## config.mk

```make
export PLATFORM = asap7
export DESIGN_NAME = urna_apuracao_flat
export DESIGN_NICKNAME = d
export VERILOG_FILES = /design/src/rtl/urna_apuracao_if.sv /design/src/rtl/urna_apuracao.sv /design/src/flat_wrapper.sv
export SDC_FILE = /design/constraint.sdc
export NUM_CORES = 1
export LEC_CHECK = 0
export ABC_AREA = 0
export BUFFER_PORTS_ARGS = -buffer_cell BUFx4_ASAP7_75t_R
export CAP_MARGIN = 20
export CORE_UTILIZATION = 25
export CORNER = BC
export CTS_CLUSTER_DIAMETER = 15
export DETAILED_ROUTE_END_ITERATION = 12
export SYNTH_ARGS = -nofsm -noshare
export SYNTH_HDL_FRONTEND = slang
export SYNTH_SLANG_ARGS = --single-unit
```

## constraint.sdc

```tcl
# times in ps, capacitances in fF
create_clock -name Clock -period 825 [get_ports Clock]
set_input_delay 123.75 -clock Clock [delete_from_list [all_inputs] [get_ports Clock]]
set_output_delay 123.75 -clock Clock [all_outputs]
set_load 2 [all_outputs]
```

## src/rtl/urna_apuracao_if.sv

```systemverilog
// Tally read-out bus: vote tallies and start request in, displayed entry and status out.
interface urna_apuracao_if;
  logic       Start;
  logic [7:0] C1;
  logic [7:0] C2;
  logic [7:0] C3;
  logic [7:0] C4;
  logic [7:0] Nulo;
  logic [2:0] Sel;
  logic [3:0] Hundreds;
  logic [3:0] Tens;
  logic [3:0] Units;
  logic [2:0] Winner;
  logic       Busy;
  logic       Done;

  modport master (
    output Start, C1, C2, C3, C4, Nulo,
    input  Sel, Hundreds, Tens, Units, Winner, Busy, Done
  );

  modport slave (
    input  Start, C1, C2, C3, C4, Nulo,
    output Sel, Hundreds, Tens, Units, Winner, Busy, Done
  );
endinterface

```

## src/rtl/urna_apuracao.sv

```systemverilog
// Ballot tally read-out: snapshots the tallies, picks the winner and shows each
// entry as BCD for DWELL_CYCLES cycles, converting each entry serially (double dabble).
module urna_apuracao #(
  parameter int unsigned DWELL_CYCLES = 50000000
) (
  input logic              Clock,
  input logic              Reset,
  urna_apuracao_if.slave   bus
);

  typedef enum logic [2:0] {IDLE, SNAP, CONV, SHOW, DONE} state_t;

  localparam logic [31:0] DWELL_LAST = 32'(DWELL_CYCLES - 32'd1);

  state_t      state;
  logic [7:0]  snap_c1, snap_c2, snap_c3, snap_c4, snap_nulo;
  logic [2:0]  idx;
  logic [7:0]  bin_sr;
  logic [11:0] bcd_sr;
  logic [3:0]  iter;
  logic [31:0] dwell;
  logic [2:0]  sel_q, winner_q;
  logic [3:0]  hund_q, tens_q, unit_q;
  logic        busy_q, done_q;

  logic [11:0] bcd_adj;
  logic [11:0] bcd_next;
  logic [7:0]  bin_next;
  logic [7:0]  next_val;
  logic [7:0]  cand [4];
  logic [7:0]  mx;
  logic [2:0]  hits;
  logic [2:0]  win_n;

  assign bus.Sel      = sel_q;
  assign bus.Hundreds = hund_q;
  assign bus.Tens     = tens_q;
  assign bus.Units    = unit_q;
  assign bus.Winner   = winner_q;
  assign bus.Busy     = busy_q;
  assign bus.Done     = done_q;

  // One double-dabble step: add 3 to any digit >= 5, then shift the next binary bit in.
  always_comb begin
    bcd_adj = bcd_sr;
    if (bcd_sr[3:0]  >= 4'd5) bcd_adj[3:0]  = bcd_sr[3:0]  + 4'd3;
    if (bcd_sr[7:4]  >= 4'd5) bcd_adj[7:4]  = bcd_sr[7:4]  + 4'd3;
    if (bcd_sr[11:8] >= 4'd5) bcd_adj[11:8] = bcd_sr[11:8] + 4'd3;
    bcd_next = {bcd_adj[10:0], bin_sr[7]};
    bin_next = {bin_sr[6:0], 1'b0};
  end

  // Entry following the one currently displayed.
  always_comb begin
    next_val = snap_nulo;
    case (sel_q)
      3'd0:    next_val = snap_c2;
      3'd1:    next_val = snap_c3;
      3'd2:    next_val = snap_c4;
      default: next_val = snap_nulo;
    endcase
  end

  always_comb begin
    cand[0] = snap_c1;
    cand[1] = snap_c2;
    cand[2] = snap_c3;
    cand[3] = snap_c4;
    mx      = '0;
    hits    = '0;
    win_n   = '0;
    for (int unsigned i = 0; i < 4; i++) begin
      if (cand[i] > mx) mx = cand[i];
    end
    for (int unsigned i = 0; i < 4; i++) begin
      if (cand[i] == mx) begin
        hits  = hits + 3'd1;
        win_n = 3'(i + 1);
      end
    end
    if (mx == '0 || hits != 3'd1) win_n = '0;
  end

  always_ff @(posedge Clock) begin
    if (Reset) begin
      state     <= IDLE;
      snap_c1   <= '0;
      snap_c2   <= '0;
      snap_c3   <= '0;
      snap_c4   <= '0;
      snap_nulo <= '0;
      idx       <= '0;
      bin_sr    <= '0;
      bcd_sr    <= '0;
      iter      <= '0;
      dwell     <= '0;
      sel_q     <= '0;
      winner_q  <= '0;
      hund_q    <= '0;
      tens_q    <= '0;
      unit_q    <= '0;
      busy_q    <= 1'b0;
      done_q    <= 1'b0;
    end else begin
      case (state)
        IDLE, DONE: begin
          if (bus.Start) begin
            snap_c1   <= bus.C1;
            snap_c2   <= bus.C2;
            snap_c3   <= bus.C3;
            snap_c4   <= bus.C4;
            snap_nulo <= bus.Nulo;
            busy_q    <= 1'b1;
            done_q    <= 1'b0;
            state     <= SNAP;
          end
        end
        SNAP: begin
          winner_q <= win_n;
          idx      <= '0;
          bin_sr   <= snap_c1;
          bcd_sr   <= '0;
          iter     <= '0;
          state    <= CONV;
        end
        CONV: begin
          if (iter != 4'd8) begin
            bcd_sr <= bcd_next;
            bin_sr <= bin_next;
            iter   <= iter + 4'd1;
          end else begin
            // Display registers change only here, so no partial result is ever visible.
            sel_q  <= idx;
            hund_q <= bcd_sr[11:8];
            tens_q <= bcd_sr[7:4];
            unit_q <= bcd_sr[3:0];
            dwell  <= '0;
            state  <= SHOW;
          end
        end
        SHOW: begin
          if (dwell == DWELL_LAST) begin
            if (sel_q < 3'd4) begin
              idx    <= sel_q + 3'd1;
              bin_sr <= next_val;
              bcd_sr <= '0;
              iter   <= '0;
              state  <= CONV;
            end else begin
              busy_q <= 1'b0;
              done_q <= 1'b1;
              state  <= DONE;
            end
          end else begin
            dwell <= dwell + 32'd1;
          end
        end
        default: state <= IDLE;
      endcase
    end
  end

endmodule
```

## src/flat_wrapper.sv

```systemverilog
// flat-port wrapper written by rule: the top's interface ports become plain ports
module urna_apuracao_flat 
#(
  parameter int unsigned DWELL_CYCLES = 50000000
)
  (Clock, Reset, bus_Start, bus_C1, bus_C2, bus_C3, bus_C4, bus_Nulo, bus_Sel, bus_Hundreds, bus_Tens, bus_Units, bus_Winner, bus_Busy, bus_Done);
  urna_apuracao_if bus_i ();
  input logic Clock;
  input logic Reset;
  input wire logic [$bits(bus_i.Start)-1:0] bus_Start;
  input wire logic [$bits(bus_i.C1)-1:0] bus_C1;
  input wire logic [$bits(bus_i.C2)-1:0] bus_C2;
  input wire logic [$bits(bus_i.C3)-1:0] bus_C3;
  input wire logic [$bits(bus_i.C4)-1:0] bus_C4;
  input wire logic [$bits(bus_i.Nulo)-1:0] bus_Nulo;
  output wire logic [$bits(bus_i.Sel)-1:0] bus_Sel;
  output wire logic [$bits(bus_i.Hundreds)-1:0] bus_Hundreds;
  output wire logic [$bits(bus_i.Tens)-1:0] bus_Tens;
  output wire logic [$bits(bus_i.Units)-1:0] bus_Units;
  output wire logic [$bits(bus_i.Winner)-1:0] bus_Winner;
  output wire logic [$bits(bus_i.Busy)-1:0] bus_Busy;
  output wire logic [$bits(bus_i.Done)-1:0] bus_Done;
  assign bus_i.Start = bus_Start;
  assign bus_i.C1 = bus_C1;
  assign bus_i.C2 = bus_C2;
  assign bus_i.C3 = bus_C3;
  assign bus_i.C4 = bus_C4;
  assign bus_i.Nulo = bus_Nulo;
  assign bus_Sel = bus_i.Sel;
  assign bus_Hundreds = bus_i.Hundreds;
  assign bus_Tens = bus_i.Tens;
  assign bus_Units = bus_i.Units;
  assign bus_Winner = bus_i.Winner;
  assign bus_Busy = bus_i.Busy;
  assign bus_Done = bus_i.Done;
  urna_apuracao #(.DWELL_CYCLES(DWELL_CYCLES)) u_core (.Clock(Clock), .Reset(Reset), .bus(bus_i));
endmodule
```

==> results of run 1 <==
-- power groups by stage --
stage	Clock [W]	Combinational (W)	Sequential, W
detailed placement	0	0.000713	0.000312
finish	0.000380	0.000724	0.000306
floorplan	0	0.000682	0.000289
global placement	0	0.000714	0.000312
CTS	0.000385	0.000715	0.000306
global route	0.000392	0.000747	0.000308
-- placed cells by master, fill, tap and decap left out, drive strengths merged --
cell	count
DFFHQN	122
OA211	104
INV	93
BUF	91
NAND2	88
AO21	73
OR3	69
AND2	54
AND3	41
OA21	32
OAI21	25
XNOR2	25
OR2	24
AND4	23
NOR2	19
AOI21	15
OR4	13
XOR2	11
OA222	10
AO32	9
AO221	8
NOR3	7
AOI22	6
AO22	5
OA22	4
OR5	4
OAI22	3
AND5	3
AO211	2
MAJ	2
AOI221	2
AOI211	1
OA31	1
AO222	1
-- through the flow --
stage               power (W)  std cells
floorplan            0.000970        963
global placement      0.00103       1116
detailed placement    0.00102       1116
CTS                   0.00141       1148
global route          0.00145       1148
finish                0.00141       1148
-- worst paths after layout --
check	from	to	slack, ps	cells after the start
worst min register to register	u_core.bin_sr[4]$_SDFFE_PP0P_	u_core.bin_sr[4]$_SDFFE_PP0P_	41	1
worst max-delay path	u_core.snap_c1[5]$_SDFFE_PP0P_	u_core.bus.Winner[1]$_SDFFE_PP0P_	137	19
worst max register to register	u_core.snap_c1[5]$_SDFFE_PP0P_	u_core.bus.Winner[1]$_SDFFE_PP0P_	137	19
worst min-delay path	u_core.bin_sr[4]$_SDFFE_PP0P_	u_core.bin_sr[4]$_SDFFE_PP0P_	41	1
-- state kept, by name, indices dropped and copies added, names as in the netlist --
signal               flops
u_core.iter              4
u_core.bus.Winner        3
u_core.bus.Busy          1
u_core.bus.Hundreds      4
u_core.state             3
u_core.snap_c2           8
u_core.bcd_sr           12
u_core.bus.Units         4
u_core.bus.Done          1
u_core.idx               3
u_core.snap_c4           8
u_core.snap_c3           8
u_core.snap_nulo         8
u_core.bus.Sel           3
u_core.snap_c1           8
u_core.bus.Tens          4
u_core.bin_sr            8
u_core.dwell            32
-- cells by family after synthesis --
| family | count (synthesis) | synth area share |
|---|---|---|
| fa+ha+maj | 2 | 0.00224 |
| buf+inv | 157 | 0.0806 |
| flops | 122 | 0.304 |
| compound gates | 301 | 0.294 |
| xor+xnor | 36 | 0.0499 |
| simple gates | 345 | 0.269 |
-- final cells by class --
cell class / instances / area, µm² / share of cell area
clock buffers: 27 / 7.58 / 0.0581
repair buffers: 64 / 6.50 / 0.0498
inverters: 88 / 3.88 / 0.0297
multi-input cells: 684 / 72.0 / 0.551
well taps: 158 / 4.61 / 0.0353
clock inverters: 5 / 0.437 / 0.00335
flip-flops and latches: 122 / 35.6 / 0.273
-- per-layer routing --
metal / track usage / part of all wire / vias up / wire, µm
M7: 0 / 0 / - / 0
M1: - / - / 3476 / -
M5: 0.0184 / 0.034 / 0 / 100
M6: 0 / 0 / 0 / 0
M4: 0.0136 / 0.072 / 107 / 211
M3: 0.134 / 0.51 / 511 / 1500
M2: 0.138 / 0.38 / 4932 / 1110
-- critical path: stages, from the launching register on --
cell and delay [ps]:
DFFHQNx1 55, INVx1 32, NAND2x1 17, OA211x2 21, OA22x2 27, OAI21x1 42
AO21x1 38, AO22x1 29, AO221x1 28, AO21x1 44, NAND2x1 51, OA211x2 32
AND4x1 46, OAI21x1 48, AND2x2 33, OA211x2 23, OR5x1 32, OR4x1 33
XNOR2x1 18, AO32x1 22
==> results.py, run 1 <==
metrics = {
    "setup_path": {
        "crit_required_ps": 877,
        "cp.arrival_ps": 740,
        "crit_type": "flop to flop",
        "crit_path_start_kind": "flop",
        "critPathMaxFanout": 18,
        "crit_path_end_kind": "flop",
    },
    "sta": {
        "min_period_ps": 688,
        "slew_headroom": 0.423,
        "layout_worst_path_cycle_share": 0.833,
        "rsz0062_at_grt": "no",
        "hold_violations": 0,
        "fin_hold_ws_ps": 41.1,
        "setup_ws_ps": 137,
        "slew_viol_final": 0,
        "final.setup.tns_ps": 0,
        "clock-skew-final_ps": 11.6,
        "fmax_ghz": 1.45,
        "setup_viol": 0,
        "tightest_slew_ps": 185,
    },
    "placement": {
        "hpwl_mm": 2.19,
        "place_area_um2": 123,
        "gp_congestion": 0.612,
        "pre_cts_slack_ps": 149,
        "port_buffers": 62,
    },
    "power_and_ir_drop": {
        "power_frac_comb": 0.513,
        "p_leak_nw": 87.1,
        "p_per_area_mw_per_mm2": 10800,
        "p_int_w": 0.000882,
        "power_frac_seq": 0.217,
        "vdd_drop_max_mv": 2.75,
        "clkPwrFrac": 0.270,
        "sw_frac_of_total": 0.375,
        "p_switching_w": 0.000528,
    },
    "cells_and_area": {
        "areaGrowthSynthToFinish_pct": 11.6,
        "drive_above_1_share": 0.371,
        "insertedDiodeCount": 0,
        "finalInstanceArea_um2": 131,
        "nets": 1020,
        "n_fill_cell": 2012,
        "final_util": 0.283,
    },
    "cts": {
        "path_clk_slew_ps": 9,
        "root_buffer": "BUFx8",
        "cts.sinks": 122,
        "h-tree-depth": 4,
        "hold_buffers": 0,
        "clock_latency_ps": 65,
        "clk_path_buf_depth": 2,
        "ctsResizeCount": 0,
        "cts_tree": "done",
        "cts_setup_buffers": 0,
        "cts_made_buffers": 17,
    },
    "floorplanning": {
        "rows": 79,
        "core_um2": 461,
        "dieArea_um2": 558,
        "die_x_um": 23.6,
        "ios": 63,
        "start_util": 0.254,
        "die-height_um": 23.6,
    },
    "logic_synthesis": {
        "synthMostInstantiatedCell": "DFFHQNx1",
        "synth_fp_nets": 1006,
        "ys_warn_count": 1,
        "synth_common_cells": "122 x DFFHQNx1, 104 x OA211x2, 88 x NAND2x1",
        "yosysTopAreaCellShare": 0.304,
        "synth.cell_area_um2": 117,
        "synth-seq-area-share": 0.304,
        "yosys_most_used_dff": "DFFHQNx1",
        "synth_cell_types": 41,
        "ys_seq_elements": 122,
        "synth.area.top_cells": "DFFHQNx1 30%, OA211x2 10%, NAND2x1 6.6%, AO21x1 5.4%, OR3x1 5.1%",
        "synthArstFlopShare": 0,
        "synthCells": 963,
        "synth.largest_area_cell": "DFFHQNx1",
        "syn_area_per_cell_um2": 0.121,
    },
    "grt": {
        "grt-ovfl-total": 0,
        "grt_pass1_vias": 8115,
        "grt_pass1_wl_mm": 4.45,
        "grt_usage": 0.0628,
        "grt_max_degree": 74,
    },
    "routing": {
        "viasPerCell": 7.86,
        "routedWlPerCell_um": 2.55,
        "drt_pre_antenna_iters": 4,
        "vias": 9026,
        "finalWirelength_mm": 2.93,
        "postRouteAntennaNets": 0,
        "drt-initial-drc-count": 256,
        "drc": 0,
    },
    "run": {
        "maxCapViolCount": 0,
    },
    "status": {
        "outcome": "complete, no violations",
    },
    "min_path": {
        "hp-class": "flop to flop",
    },
}
No activity file was read; power rests on OpenSTA's default activity.
==> run 2, diff against run 1 <==
Clock period 825 ps to 700 ps, I/O delays scaled along.
==> run 2 against run 1 <==
Against the previous run: register-to-register slack lost 110 ps; utilization grew 0.17 points; final area rose by 0.59%; global-route usage barely moved; critical path depth stayed put; clock power up 20%; maximum frequency rose by 2.6%; cell count rose by 0.44%; largest power group unchanged.
==> results.py, run 2 (synthesis results as in run 1) <==
metrics = {
    "status": {
        "outcome": "complete, no violations",
    },
    "routing": {
        "postRouteAntennaNets": 0,
        "vias": 9072,
        "drt-initial-drc-count": 247,
        "finalWirelength_mm": 2.92,
        "routedWlPerCell_um": 2.53,
        "drt_pre_antenna_iters": 4,
        "viasPerCell": 7.87,
        "drc": 0,
    },
    "cells_and_area": {
        "insertedDiodeCount": 0,
        "nets": 1025,
        "drive_above_1_share": 0.374,
        "reg.largest.list": "u_core.dwell: 32 flops, u_core.bcd_sr: 12 flops",
        "largest_reg_flops": 32,
        "regMostFlops": "u_core.dwell",
        "final_cell_mix": "122 x DFFHQNx1, 104 x OA211x2, 88 x NAND2x1",
        "final_common_cell": "DFFHQNx1",
        "areaGrowthSynthToFinish_pct": 12.3,
        "finalInstanceArea_um2": 131,
        "n_fill_cell": 2053,
    },
    "cts": {
        "hold_buffers": 0,
        "clk_path_buf_depth": 2,
        "clock_latency_ps": 70,
        "cts_setup_buffers": 0,
        "cts_tree": "done",
        "cts_made_buffers": 17,
        "ctsResizeCount": 0,
        "h-tree-depth": 4,
        "cts.sinks": 122,
        "root_buffer": "BUFx8",
        "path_clk_slew_ps": 12,
    },
    "placement": {
        "place_area_um2": 123,
        "port_buffers": 62,
        "gp_congestion": 0.590,
        "hpwl_mm": 2.18,
    },
    "sta": {
        "rsz0062_at_grt": "no",
        "clock-skew-final_ps": 17.0,
        "final.setup.tns_ps": 0,
        "tightest_slew_ps": 188,
        "layout_worst_path_cycle_share": 0.957,
        "setup_viol": 0,
        "fmax_ghz": 1.49,
        "slew_viol_final": 0,
        "min_period_ps": 670,
        "hold_violations": 0,
        "slew_headroom": 0.414,
    },
    "setup_path": {
        "critPathMaxFanout": 18,
        "path_cells": "INVx1, NAND2x1, OA211x2, OA22x2, OAI21x1, AO21x1, AO22x1, AO221x1, AO21x1, AO222x2, NAND2x1, AND4x1, OAI21x1, AND2x2, OA211x2, OR5x1, OR4x1, XNOR2x1, AO32x1",
        "crit_required_ps": 751,
        "crit_type": "flop to flop",
        "slowest_stage": "DFFHQNx1",
        "critPathBufInv": 1,
        "cpPeakStageDelay_ps": 54,
        "crit_family": "compound AO/OA/AOI/OAI gates",
        "crit_path_end_kind": "flop",
        "cp.arrival_ps": 721,
        "crit_path_start_kind": "flop",
    },
    "min_path": {
        "hp-class": "flop to flop",
    },
    "grt": {
        "grt_pass1_wl_mm": 4.43,
        "grt_usage": 0.0628,
        "grt_pass1_vias": 8116,
        "grt_max_degree": 74,
        "grt-ovfl-total": 0,
    },
    "floorplanning": {
        "start_util": 0.254,
        "die_x_um": 23.6,
        "dieArea_um2": 558,
        "die-height_um": 23.6,
        "core_um2": 461,
        "rows": 79,
        "ios": 63,
    },
    "run": {
        "maxCapViolCount": 0,
    },
    "power_and_ir_drop": {
        "vdd_drop_max_mv": 3.58,
        "power_w": 0.00167,
        "p_per_area_mw_per_mm2": 12700,
        "p_leak_nw": 87.8,
    },
}
run 2: cell count changes in the layout (fill, tap and decap cells not counted), sizes merged:
cell     previous run  this run
INV                93        97
CKINVDC             0         1
run 2: worst paths after layout:
path | endpoint | from | slack [ps] | depth (start not counted)
hold reg to reg | u_core.bin_sr[4]$_SDFFE_PP0P_ | u_core.bin_sr[4]$_SDFFE_PP0P_ | 43 | 1
setup / recovery | u_core.bus.Winner[0]$_SDFFE_PP0P_ | u_core.snap_c1[5]$_SDFFE_PP0P_ | 30 | 19
setup reg to reg | u_core.bus.Winner[0]$_SDFFE_PP0P_ | u_core.snap_c1[5]$_SDFFE_PP0P_ | 30 | 19
hold / removal | u_core.bin_sr[4]$_SDFFE_PP0P_ | u_core.bin_sr[4]$_SDFFE_PP0P_ | 43 | 1
run 2: layer usage:
metal	share of wire	routed length, µm	track usage
M7	0	0	0
M3	0.51	1500	0.134
M5	0.032	93	0.0183
M2	0.38	1110	0.137
M4	0.073	212	0.0148
M6	0	0	0
run 2: report_power, final:
part           switching, W  internal, W  leakage (nW)  total (W)
sequential        0.0000483     0.000310          19.9   0.000359
clock              0.000149     0.000308          8.06   0.000457
combinational      0.000437     0.000419          59.9   0.000856
total              0.000635      0.00104          87.8    0.00167
run 2: area by class of cell:
type	count	area [µm²]	area share
clock buffer	22	7.09	0.0540
clock inverter	10	1.27	0.00966
inverter	88	3.88	0.0295
multi-input combinational	684	72.0	0.548
sequential	122	35.6	0.271
tap	158	4.61	0.0351
timing repair buffer	69	6.94	0.0528
run 2: through the flow:
| step | cells | utilization | hold slack [ps] | worst slack, ps |
|---|---|---|---|---|
| 2_1_floorplan | 963 | - | 39.0 | 142 |
| 3_3_place_gp | 1121 | 0.267 | 41.9 | 57.0 |
| 3_5_place_dp | 1121 | 0.267 | 41.7 | 50.5 |
| 4_1_cts | 1153 | 0.285 | 42.6 | 37.0 |
| 5_1_grt | 1153 | 0.285 | 44.2 | 14.9 |
| 6_report | 1153 | 0.285 | 42.6 | 29.8 |
